[config.mk]
export PLATFORM = asap7
export DESIGN_NAME = tap_sequencer
export DESIGN_NICKNAME = d
export VERILOG_FILES = /design/src/rtl/tap_sequencer.sv
export SDC_FILE = /design/constraint.sdc
export NUM_CORES = 1
export LEC_CHECK = 0
export CAP_MARGIN = 10
export CORE_AREA = 1 1 7.4 7.6
export CORNER = BC
export CTS_BUF_LIST = BUFx2_ASAP7_75t_R
export DETAILED_ROUTE_END_ITERATION = 8
export DIE_AREA = 0 0 8.4 8.6
export DONT_BUFFER_PORTS = 1
export PLACE_DENSITY_LB_ADDON = 0.25
export SLEW_MARGIN = 20
export SYNTH_ARGS = -nofsm -noshare
export SYNTH_HDL_FRONTEND = slang
export SYNTH_SLANG_ARGS = --single-unit
[constraint.sdc]
# times in ps, capacitances in fF
create_clock -name clk -period 240 [get_ports clk]
set_clock_uncertainty 5 [all_clocks]
set_input_delay 24 -clock clk [delete_from_list [all_inputs] [get_ports clk]]
set_output_delay 24 -clock clk [all_outputs]
set_load 0.5 [all_outputs]
[src/rtl/tap_sequencer.sv]
// -----------------------------------------------------------------------------
// tap_sequencer
//   Generates five staggered timing strobes. An accepted start launches a
//   sequence of L = 5*STEP + W clocks. tap[k] rises STEP*(k+1) clocks after
//   the start edge and stays high for W clocks. W comes from len_sel, which is
//   latched when start is accepted.
//
// Parameters
//   STEP     clocks between successive tap rising edges (1..4)
//
// Ports
//   clk      input   sole clock, rising edge
//   reset    input   asynchronous active-high reset
//   start    input   request a sequence (level-sampled)
//   len_sel  input   pulse width select: 00=2, 01=4, 10=6, 11=8 clocks
//   hold     input   freeze an in-progress sequence
//   tap      output  timing strobes, tap[0] earliest
//   busy     output  sequence in progress
//   done     output  one-clock pulse at completion
//   overrun  output  one-clock pulse when start is rejected
// -----------------------------------------------------------------------------
module tap_sequencer #(
  parameter int unsigned STEP = 1
) (
  input  logic       clk,
  input  logic       reset,
  input  logic       start,
  input  logic [1:0] len_sel,
  input  logic       hold,
  output logic [4:0] tap,
  output logic       busy,
  output logic       done,
  output logic       overrun
);

  typedef enum logic {
    IDLE = 1'b0,
    RUN  = 1'b1
  } state_t;

  // Clocks from the start edge until the last tap rises.
  localparam logic [5:0] TAP_SPAN = 6'(5 * STEP);

  state_t     state_q, state_d;
  logic [5:0] c_q, c_d;
  logic [1:0] len_q, len_d;
  logic [4:0] tap_q, tap_d;
  logic       busy_q, busy_d;
  logic       done_q, done_d;
  logic       overrun_q, overrun_d;

  logic [5:0] c_inc;
  logic [5:0] width;
  logic [5:0] seq_len;

  // Pulse width in clocks: 2, 4, 6 or 8.
  function automatic logic [5:0] width_of(input logic [1:0] sel);
    return {3'b000, sel, 1'b0} + 6'd2;
  endfunction

  // Tap pattern for the cycle after the edge that brought the count to cnt.
  function automatic logic [4:0] tap_of(input logic [5:0] cnt, input logic [5:0] w);
    logic [4:0] t;
    logic [5:0] lo;
    t = 5'b00000;
    for (int k = 0; k < 5; k++) begin
      lo   = 6'((k + 1) * STEP);
      t[k] = (cnt >= lo) && (cnt < (lo + w));
    end
    return t;
  endfunction

  assign c_inc   = c_q + 6'd1;
  assign width   = width_of(len_q);
  assign seq_len = TAP_SPAN + width;

  // Next-state and registered-output computation.
  always_comb begin
    state_d   = state_q;
    c_d       = c_q;
    len_d     = len_q;
    tap_d     = tap_q;
    busy_d    = busy_q;
    done_d    = 1'b0;
    overrun_d = 1'b0;

    case (state_q)
      IDLE: begin
        // hold has no meaning until a sequence is running
        if (start) begin
          state_d = RUN;
          len_d   = len_sel;
          c_d     = 6'd0;
          tap_d   = 5'b00000;
          busy_d  = 1'b1;
        end else begin
          c_d    = 6'd0;
          tap_d  = 5'b00000;
          busy_d = 1'b0;
        end
      end

      RUN: begin
        if (hold) begin
          // Frozen: even the final edge is deferred, so any start is rejected.
          overrun_d = start;
        end else if (c_inc == seq_len) begin
          done_d = 1'b1;
          c_d    = 6'd0;
          tap_d  = 5'b00000;
          if (start) begin
            // The completing edge doubles as the next sequence's start edge.
            len_d  = len_sel;
            busy_d = 1'b1;
          end else begin
            state_d = IDLE;
            busy_d  = 1'b0;
          end
        end else begin
          c_d       = c_inc;
          tap_d     = tap_of(c_inc, width);
          overrun_d = start;
        end
      end

      default: begin
        state_d = IDLE;
        c_d     = 6'd0;
        tap_d   = 5'b00000;
        busy_d  = 1'b0;
      end
    endcase
  end

  // State and output registers with asynchronous reset.
  always_ff @(posedge clk or posedge reset) begin
    if (reset) begin
      state_q   <= IDLE;
      c_q       <= 6'd0;
      len_q     <= 2'b00;
      tap_q     <= 5'b00000;
      busy_q    <= 1'b0;
      done_q    <= 1'b0;
      overrun_q <= 1'b0;
    end else begin
      state_q   <= state_d;
      c_q       <= c_d;
      len_q     <= len_d;
      tap_q     <= tap_d;
      busy_q    <= busy_d;
      done_q    <= done_d;
      overrun_q <= overrun_d;
    end
  end

  assign tap     = tap_q;
  assign busy    = busy_q;
  assign done    = done_q;
  assign overrun = overrun_q;

endmodule

# ---- Word level (Yosys, flattened, before mapping)
# Index checks and enable logic that the tools add are counted.
# W data, S select, Z words.
dict set report classes {
  n_reduce_logical 6
  n_addsub 7
  bitwise 1
  n_mux 23
  n_eq_ne 3
  n_lt_le_gt_ge 10
}
# operator count
set op_table {}
lappend op_table {{$lt A6 B5 Y1} 5}
lappend op_table {{$ge A6 B2 Y1 const B} 2}
lappend op_table {{$ge A6 B3 Y1 const B} 2}
lappend op_table {{$mux W6} 2}
lappend op_table {{$pmux W6 S2} 1}
lappend op_table {{$mux W1} 11}
lappend op_table {{$add A2 B4 Y5 const A} 2}
lappend op_table {{$add A3 B4 Y5 const A} 2}
lappend op_table {{$mux W5} 2}
lappend op_table {{$pmux W5 S2} 1}
lappend op_table {{$add A6 B1 Y6 const B} 1}
lappend op_table {{$eq A6 B6 Y1} 1}
lappend op_table {{$ge A6 B1 Y1 const B} 1}
lappend op_table {{$mux W2} 3}
lappend op_table {{$add A1 B4 Y5 const A} 1}
lappend op_table {{$logic_and A1 B1 Y1} 5}
lappend op_table {{$add A3 B2 Y4 const B} 1}
lappend op_table {{$pmux W1 S2} 2}
lappend op_table {{$pmux W2 S2} 1}
lappend op_table {{$ne A2 B1 Y1 const B} 1}
lappend op_table {{$ne A2 B2 Y1 const B} 1}
lappend op_table {{$reduce_and A2 Y1} 1}
lappend op_table {{$not A1 Y1} 1}
dict set report totals {
  elab_cells 57
  in_bits 6
  output_inout_bits 8
  register_bits 17
}

# ---- Depth between registers and ports, before layout
# Gate-level depths: netlist of the first run.
dict set report logic_depth {
  ltp_word 7
  mapped_depth 7
  ltp_nobuf 5
}

# ---- Worst setup path after synthesis of the first run
# No wires, ideal clock.
dict set report synth_timing {
  path_type {flip-flop to flip-flop}
  startpoint {register c_q[0]}
  endpoint {register tap_q[3] (netlist: tap[3])}
  required_time_ps 229.3
  period_less_slack_ps 213.7
  stages_incl_launch_ff 7
  slack_ps 26.3
  path_buffers 1
  t_arrival_ps 202.9
  setup_ps 5.7
  path_cell_list {DFFASRHQNx1 -> OR4x2 -> OR3x1 -> AO32x1 -> BUFx6f -> AO221x1 -> AO32x1}
}
dict set report synth_between {
  elab_chain_len 6
  elab_cells_between_ends 8
  cone_classes {add/sub: 1; order compare: 2; eq/ne: 1; mux: 3; reduce/logical: 1}
}
# item line_no
set synth_rtl {}
lappend synth_rtl {{start: declaration} 45} ;# logic [5:0] c_q, c_d;
lappend synth_rtl {{start signal: assignment} 139} ;# c_q <= 6'd0;
lappend synth_rtl {{start signal: assignment} 147} ;# c_q <= c_d;
lappend synth_rtl {{$add A6 B1 Y6 *} 73} ;# assign c_inc = c_q + 6'd1;
lappend synth_rtl {{$ge A6 B3 Y1 or $lt A6 B5 Y1 (tied branches)} 68} ;# t[k] = (cnt >= lo) && (cnt < (lo + w));
lappend synth_rtl {{$logic_and A1 B1 Y1} 68}
lappend synth_rtl {{$mux W5 *} 107} ;# end else if (c_inc == seq_len) begin
lappend synth_rtl {{$mux W5 *} 104} ;# if (hold) begin
lappend synth_rtl {{$pmux W5 S2 *} 87} ;# case (state_q)
lappend synth_rtl {{end signal: assignment} 149} ;# tap_q <= tap_d;
lappend synth_rtl {{end: declaration} 47} ;# logic [4:0] tap_q, tap_d;
# Mark *: on every way between the ends. The rest lies on a longest branch, timed or not. The select of a mux whose other input is x is not followed.
# A chain may end at the register's enable or synchronous reset.

# ---- Worst setup path after layout of the first run
dict set report layout_timing {
  startpoint {register c_q[2]}
  endpoint {register overrun_q (netlist: overrun)}
}
dict set report layout_between {
  elab_chain_len 5
}
# item line_no
set layout_rtl {}
lappend layout_rtl {{$add A6 B1 Y6} 73}
lappend layout_rtl {{$eq A6 B6 Y1} 107}
lappend layout_rtl {{$mux W1} 107}
lappend layout_rtl {{$mux W1} 104}
lappend layout_rtl {{$mux W1} 87}
lappend layout_rtl {{named net overrun_d} 50} ;# logic overrun_q, overrun_d;
lappend layout_rtl {{end signal: assignment} 152} ;# overrun_q <= overrun_d;
lappend layout_rtl {{end: declaration} 50}
# The timed path passes the listed nets, and every way through them passes these cells.

==> flow_summary.yaml, run 1 <==
run_status:
  status: "completed"
logic_synthesis:
  synth_area_leaders: "DFFASRHQNx1 (33%), NAND2x1 (5.8%), AO211x2 (4.7%)"
  yosys_warnings: 1
  synthXorXnorAreaFrac_pct: 4.08
  synth-simple-area-share_pct: 26.4
  synth_cells: 148
  synth_cell_types: 31
  synth_compound_area_share_pct: 26.8
  synth_top_area_share_pct: 32.8
  synth.ff_latch_count: 17
  synth-main-ff-cell: "DFFASRHQNx1"
  synthAdderAreaFrac_pct: 0.667
  yosysSeqAreaShare_pct: 32.8
  synth_comb_area_leader: "compound AO/OA/AOI/OAI gates"
  postSynth.asyncResetShare_pct: 100
  yosysTopAreaCell: "DFFASRHQNx1"
  syn-cell-area_um2: 19.7
  syn_area_per_cell_um2: 0.133
power:
  vdd_drop_max_mv: 6.61
  p_leak_nw: 11.2
  p_per_area_nw_per_um2: 36400
  power.total_mw: 0.812
worst_setup_path:
  path_delay_family: "simple AND/OR/NAND/NOR gates"
  critPathKind: "reg2reg"
  reg2reg_slack_ps: 7
  cp-end-kind: "flip-flop"
  required_ps: 256
  cp_num_cells: 7
  timing.critical_path.from: "c_q[2]"
  slowest_delay_ps: 55
  cp.arrival_ps: 249
  cp_max_fo: 9
  reg2reg_from: "c_q[2]"
  path_buf_inv: 2
  crit_path_top_delay_cell: "DFFASRHQNx1"
  cp_cell_sequence: "BUFx3, OA21x2, NOR2x1, NAND2x1, AO211x2, AND3x1, BUFx2"
  cp-start-kind: "flip-flop"
  ff2ff_path_depth: 7
routing:
  ant_nets: 0
  drtIter0Drc: 43
  vias_per_cell: 6.67
  route.vias.total: 1460
  wire_per_inst_um: 1.82
  drc: 0
  wl_m4_um: 31
  route.m3.wl_um: 205
  wl_m2_um: 148
  drt_pre_antenna_iters: 3
  wirelength_um: 399
finish:
  area_growth_syn_to_layout_pct: 13.4
  nNetsFinal: 178
  drive_gt1_share_pct: 31.0
  antennaDiodeCount: 0
  final_area_um2: 22.3
  fillers: 201
global_route:
  grt_pass1_vias: 1316
  track_usage_pct: 7.07
  grt_pass1_wl_um: 630
  grt_max_degree: 18
  overflow: 0
timing:
  setup_ws_ps: 6.99
  hold_violations: 0
  tightest_slew_ps: 111
  finalSetupTns_ps: 0
  rsz0062_at_grt: "false"
  period_share_pct: 97.1
  fmax_mhz: 4290
  setup_viol: 0
  fin_crit_ps: 233
  maxSlewHeadroom_pct: 65.2
  drv_slew: 0
clock_tree:
  cts_tree: "built"
  clock-sinks: 17
  clk_pin_slew_ps: 22
  numCtsBuffers: 3
  post-cts-setup-buffer-count: 0
  cts_buffer_depth: 2
  insertion_delay_ps: 33
  cts_root_buf: "BUFx2"
  htree_levels: 1
placement:
  post_dp_cell_area_um2: 21.6
  place.gp.congestion: 0.492
  pre_cts_slack_ps: 14.7
  io_buffer_count: 0
  dp_hpwl_um: 300
hold_path:
  holdPathStages: 3
  min_path_type: "in2reg"
  holdCritStartpoint: "hold"
die:
  initial_utilization_pct: 47.6
  io_pins: 14
  rows: 24
  core_area_um2: 41.3
  die_area_um2: 72.2
  die_h_um: 8.60
  fp.dieW_um: 8.40
job:
  max_cap_violations: 0
==> final timing paths <==
path | endpoint
setup / recovery | overrun
hold / removal | tap[0]
setup reg to reg | overrun
hold reg to reg | tap[0]
max in group asynchronous | tap[2]
min in group asynchronous | state_q
==> flip-flops by register name, summed over array words and instances (netlist names) <==
name	count
tap	5
state_q	1
busy	1
c_q	6
overrun	1
done	1
len_q	2
==> per-stage QoR <==
stage	hold slack (ps)	utilization, %	instances
2_1_floorplan	18.3	-	164
3_3_place_gp	19.1	52.2	209
3_5_place_dp	19.0	52.2	209
4_1_cts	2.01	54.0	219
5_1_grt	2.60	54.0	219
6_report	2.45	54.0	219
==> report_power, final <==
group	switching, mW	total, mW	internal [mW]
combinational	0.293	0.553	0.260
clock	0.0339	0.0562	0.0223
sequential	0.0459	0.203	0.157
==> synth_stat cells (all sizes together) (2+ instances only) <==
library cell	count
AOI211	2
OA211	5
NAND3	2
NOR2	5
AND2	10
INV	21
NAND2	13
OR4	5
AO21	4
AND3	5
OA222	2
OA21	4
BUF	10
OR3	10
AO32	5
DFFASRHQN	17
OR2	2
AO221	3
AOI21	3
XNOR2	4
AO211	4
OAI21	5
==> metal layers <==
metal | part of all wire (%) | GRT usage, % | vias to the layer above
M7 | 0 | 0 | -
M6 | 0 | 0 | 0
M5 | 3.3 | 2.57 | 0
M4 | 7.8 | 1.60 | 16
M3 | 51 | 14.1 | 84
M2 | 37 | 16.0 | 814
M1 | - | - | 546
==> cell usage in the layout (no fill, tap or decap) <==
cell type,netlist,routed
INVx1,21,21
DFFASRHQNx1,17,17
TIEHIx1,1,17
NAND2x1,13,13
OR3x1,10,10
AND2x2,10,10
BUFx2,8,10
BUFx3,0,6
NOR2x1,5,5
OAI21x1,5,5
AND3x1,5,5
OA211x2,5,5
XNOR2x2,4,4
OA21x2,4,4
AO21x1,4,4
AO211x2,4,4
AO32x1,5,4
OR4x1,4,4
AOI21x1,3,3
AO221x1,3,3
NAND3x1,2,2
OR2x2,2,2
AOI211x1,2,2
OA222x2,2,2
NOR3x2,1,1
XOR2x2,1,1
OR4x2,1,1
AO32x2,0,1
MAJx2,1,1
AND5x1,1,1
AO22x1,1,1
AOI221x1,1,1
BUFx6f,2,1
==> logic make-up after synthesis <==
logic type	after synthesis
simple gates	54
compound gates	39
buf+inv	31
flops	17
xor+xnor	5
fa+ha+maj	1
other cells	1
==> cell type report <==
| type | instances | area, um2 | area share, % |
|---|---|---|---|
| Tie cell | 17 | 0.744 | 3.33 |
| Multi-Input combinational cell | 99 | 11.4 | 51.1 |
| Tap cell | 48 | 1.40 | 6.27 |
| Sequential cell | 17 | 6.44 | 28.9 |
| Timing Repair Buffer | 13 | 1.11 | 4.97 |
| Clock buffer | 4 | 0.292 | 1.31 |
| Inverter | 21 | 0.919 | 4.12 |
==> worst min-delay path: cells and delay by family <==
family | cells | cell delay, ps
buf+inv | 1 | 10
compound gates | 1 | 5
simple gates | 1 | 15
==> repair_timing <==
action | in CTS | in global routing
endpoints found under the setup margin | 0 | 1
gates resized for setup | 0 | 1
hold endpoints to repair | 23 | 0
hold buffers | 6 | 0
Note: power is estimated with default switching activity, not from simulation.
==> run 2, diff against run 1 <==
Settings changed: CAP_MARGIN 10 to 20, CELL_PAD_IN_SITES_DETAIL_PLACEMENT set to 0, CELL_PAD_IN_SITES_GLOBAL_PLACEMENT set to 2, CORE_AREA 1 1 7.4 7.6 to 1 1 7.9 8.1, DIE_AREA 0 0 8.4 8.6 to 0 0 8.9 9.1.
==> flow_summary.yaml, run 2 (same netlist as run 1, synthesis figures left out) <==
run_status:
  status: "completed"
worst_setup_path:
  crit_path_top_delay_cell: "DFFASRHQNx1"
  cp_max_fo: 9
  reg2reg_from: "c_q[2]"
  required_ps: 256
  critPathKind: "reg2reg"
  path_buf_inv: 2
  cp.arrival_ps: 248
  reg2reg_to: "overrun"
  cp_cell_sequence: "BUFx3, OA21x2, NOR2x1, NAND2x1, AO211x2, AND3x1, BUFx2"
  slowest_delay_ps: 56
  cp-start-kind: "flip-flop"
  path_delay_family: "simple AND/OR/NAND/NOR gates"
  ff2ff_path_depth: 7
  reg2reg_slack_ps: 8
  cp-end-kind: "flip-flop"
finish:
  regMostFlops: "c_q"
  final_common_cell: "INVx1"
  antennaDiodeCount: 0
  largest_reg_flops: 6
  final_area_um2: 22.7
  nNetsFinal: 181
  most-common-layout-cells: "INVx1 (21), DFFASRHQNx1 (17), TIEHIx1 (17), NAND2x1 (13)"
  area_growth_syn_to_layout_pct: 15.4
  drive_gt1_share_pct: 32.2
  fillers: 260
hold_path:
  whs_endpoint: "c_q[3]"
  holdCritStartpoint: "hold"
  holdPathStages: 2
  min_path_type: "in2reg"
placement:
  place.gp.congestion: 0.526
  io_buffer_count: 0
  post_dp_cell_area_um2: 21.9
  dp_hpwl_um: 309
die:
  fp.dieW_um: 8.90
  rows: 26
  io_pins: 14
  core_area_um2: 48.1
  die_area_um2: 81.0
  initial_utilization_pct: 40.9
  die_h_um: 9.10
timing:
  rsz0062_at_grt: "false"
  fin_crit_ps: 232
  period_share_pct: 96.7
  finalSetupTns_ps: 0
  drv_slew: 0
  tightest_slew_ps: 107
  setup_viol: 0
  fmax_mhz: 4310
  hold_violations: 0
  maxSlewHeadroom_pct: 66.7
routing:
  route.vias.total: 1460
  drt_pre_antenna_iters: 3
  drtIter0Drc: 23
  vias_per_cell: 6.46
  ant_nets: 0
  wirelength_um: 402
  wire_per_inst_um: 1.78
  drc: 0
clock_tree:
  clk_pin_slew_ps: 22
  clock-sinks: 17
  cts_buffer_depth: 2
  numCtsBuffers: 3
  insertion_delay_ps: 33
  htree_levels: 1
  cts_root_buf: "BUFx2"
  cts_tree: "built"
global_route:
  track_usage_pct: 6.54
  grt_pass1_wl_um: 661
  grt_max_degree: 18
  overflow: 0
  grt_pass1_vias: 1364
power:
  p_leak_nw: 11.5
  p_per_area_nw_per_um2: 36200
  vdd_drop_max_mv: 5.13
job:
  max_cap_violations: 0
[run 2: routing by layer]
metal | routed length, um | global-route usage [%]
M4 | 26 | 1.64
M5 | 9 | 0.831
M3 | 212 | 14.7
M6 | 0 | 0
M7 | 0 | 0
M2 | 153 | 14.2
[run 2: what timing repair did]
item,in CTS,in global routing
hold buffers,5,0
setup buffers,0,1
hold endpoints to repair,23,0
resized for setup,0,1
endpoints found under the setup margin,0,1
[run 2: worst max path at each step]
| stage | from | end | cells after the start |
|---|---|---|---|
| floorplan | c_q[0] | tap[3] | 6 |
| global placement | c_q[2] | len_q[0] | 5 |
| detailed placement | c_q[1] | len_q[1] | 6 |
| CTS | c_q[1] | overrun | 7 |
| global route | c_q[2] | overrun | 7 |
| finish | c_q[2] | overrun | 7 |
[run 2: area by class of cell]
class / count / area (um2) / share of cell area [%]
Inverter: 21 / 0.919 / 4.05
Tie cell: 17 / 0.744 / 3.28
Clock buffer: 4 / 0.292 / 1.28
Multi-Input combinational cell: 99 / 11.4 / 50.2
Timing Repair Buffer: 16 / 1.39 / 6.10
Tap cell: 52 / 1.52 / 6.68
Sequential cell: 17 / 6.44 / 28.4
[run 2: per-stage QoR]
step	setup slack (ps)	utilization (%)	power (mW)	hold slack [ps]	cells
after floorplan	26.3	-	0.705	18.3	164
after global placement	16.4	45.6	0.756	18.9	216
after detailed placement	15.3	45.6	0.756	19.2	216
after CTS	2.56	46.9	0.817	0.301	225
after global routing	1.98	47.2	0.852	0.683	226
final	7.95	47.2	0.822	0.815	226
[run 2: where the power goes]
| part | leakage (nW) | internal, mW | switching, mW | total (mW) |
|---|---|---|---|---|
| Clock | 0.174 | 0.0223 | 0.0337 | 0.0560 |
| Combinational | 9.48 | 0.270 | 0.291 | 0.561 |
| Sequential | 1.88 | 0.157 | 0.0486 | 0.205 |
| Total | 11.5 | 0.449 | 0.373 | 0.822 |
==> run 3, diff against run 2 <==
Settings changed: CORE_AREA 1 1 7.9 8.1 to 1 1 8.3 7.8, DIE_AREA 0 0 8.9 9.1 to 0 0 9.3 8.8.
==> flow_summary.yaml, run 3 (same netlist as run 1, synthesis figures left out) <==
clock_tree:
  cts_root_buf: "BUFx2"
  insertion_delay_ps: 33
  numCtsBuffers: 3
  cts_buffer_depth: 2
  cts_tree: "built"
  clock-sinks: 17
  htree_levels: 1
  clk_pin_slew_ps: 22
die:
  die_h_um: 8.80
  fp.dieW_um: 9.30
  io_pins: 14
  die_area_um2: 81.8
  rows: 24
  core_area_um2: 46.9
  initial_utilization_pct: 41.9
worst_setup_path:
  cp-start-kind: "flip-flop"
  critPathKind: "reg2reg"
  cp.arrival_ps: 243
  cp-end-kind: "flip-flop"
  crit_path_top_delay_cell: "DFFASRHQNx1"
  slowest_delay_ps: 45
  path_buf_inv: 2
  required_ps: 256
  cp_cell_sequence: "BUFx3, NOR3x2, XNOR2x2, AO32x2, AO211x2, AND3x1, BUFx2"
  path_delay_family: "compound AO/OA/AOI/OAI gates"
  reg2reg_slack_ps: 13
  cp_max_fo: 10
placement:
  place.gp.congestion: 0.490
  dp_hpwl_um: 313
  placed_cells: 210
  post_dp_cell_area_um2: 21.7
  io_buffer_count: 0
finish:
  regMostFlops: "c_q"
  final_area_um2: 22.4
  final_common_cell: "INVx1"
  final-seq-area_um2: 6.44
  multi_input_area_um2: 11.4
  instances_no_fill: 220
  largest_reg_flops: 6
  area_growth_syn_to_layout_pct: 13.9
  fillers: 258
  nNetsFinal: 179
  antennaDiodeCount: 0
  most-common-layout-cells: "INVx1 (21), DFFASRHQNx1 (17), TIEHIx1 (17), NAND2x1 (13)"
  drive_gt1_share_pct: 31.4
timing:
  rsz0062_at_grt: "false"
  finalSetupTns_ps: 0
  maxSlewHeadroom_pct: 67.1
  drv_slew: 0
  setup_viol: 0
  hold_violations: 0
  period_share_pct: 94.8
  fin_crit_ps: 227
  tightest_slew_ps: 105
  fmax_mhz: 4400
routing:
  vias_per_cell: 6.57
  wire_per_inst_um: 1.83
  drt_pre_antenna_iters: 3
  drc: 0
  wirelength_um: 403
  ant_nets: 0
  drtIter0Drc: 28
  route.vias.total: 1446
global_route:
  grt_max_degree: 18
  overflow: 0
  grt_pass1_vias: 1323
  track_usage_pct: 6.27
  grt_pass1_wl_um: 652
power:
  p_per_area_nw_per_um2: 36400
  p_leak_nw: 11.2
  power.total_mw: 0.814
  vdd_drop_max_mv: 5.49
job:
  max_cap_violations: 0
hold_path:
  min_path_type: "in2reg"
run_status:
  status: "completed"
run 3: changes by cell type in the layout (fill, tap and decap cells not counted), sizes merged:
cell and change:
BUF -2
run 3: per-stage QoR:
stage	setup WS (ps)	hold slack (ps)	utilization (%)
2_1_floorplan	26.3	18.3	-
3_3_place_gp	18.8	19.1	46.2
3_5_place_dp	16.8	19.7	46.2
4_1_cts	4.97	0.411	47.6
5_1_grt	8.56	0.634	47.8
6_report	12.6	1.99	47.8
run 3: power breakdown:
part / leakage [nW] / total (mW) / internal [mW] / switching [mW]
Clock: 0.174 / 0.0553 / 0.0223 / 0.0330
Combinational: 9.19 / 0.562 / 0.264 / 0.298
Sequential: 1.88 / 0.197 / 0.157 / 0.0407
Total: 11.2 / 0.814 / 0.443 / 0.372
run 3: worst paths after layout:
kind	start	to	cells after the start
max	c_q[2]	overrun	7
max reg2reg	c_q[2]	overrun	7
min in group asynchronous	reset	busy	2
min reg2reg	tap[0]	tap[0]	2
max in group asynchronous	reset	len_q[0]	2
min	hold	tap[0]	3
run 3: final cells by class:
type | instances | share of cell area (%)
multi-input cells | 99 | 50.9
flip-flops and latches | 17 | 28.8
repair buffers | 14 | 5.34
tie cells | 17 | 3.32
clock buffers | 4 | 1.30
well taps | 48 | 6.25
inverters | 21 | 4.10
run 3: routing by layer:
metal	global-route usage [%]	wire (um)
M4	2.20	37
M3	12.6	204
M2	14.4	153
M6	0	0
M5	1.15	8
M7	0	0
run 3: timing repair:
action,CTS,global route
resized for setup,0,1
hold buffers,5,1
hold endpoints to repair,23,3
setup buffers,0,0
endpoints found under the setup margin,0,1
run 3: worst register-to-register path, delay by kind of cell, from the launching register on:
family,cells,stage delay (ps)
flops,1,45
compound gates,2,60
simple gates,2,40
xor+xnor,1,28
buf+inv,2,37
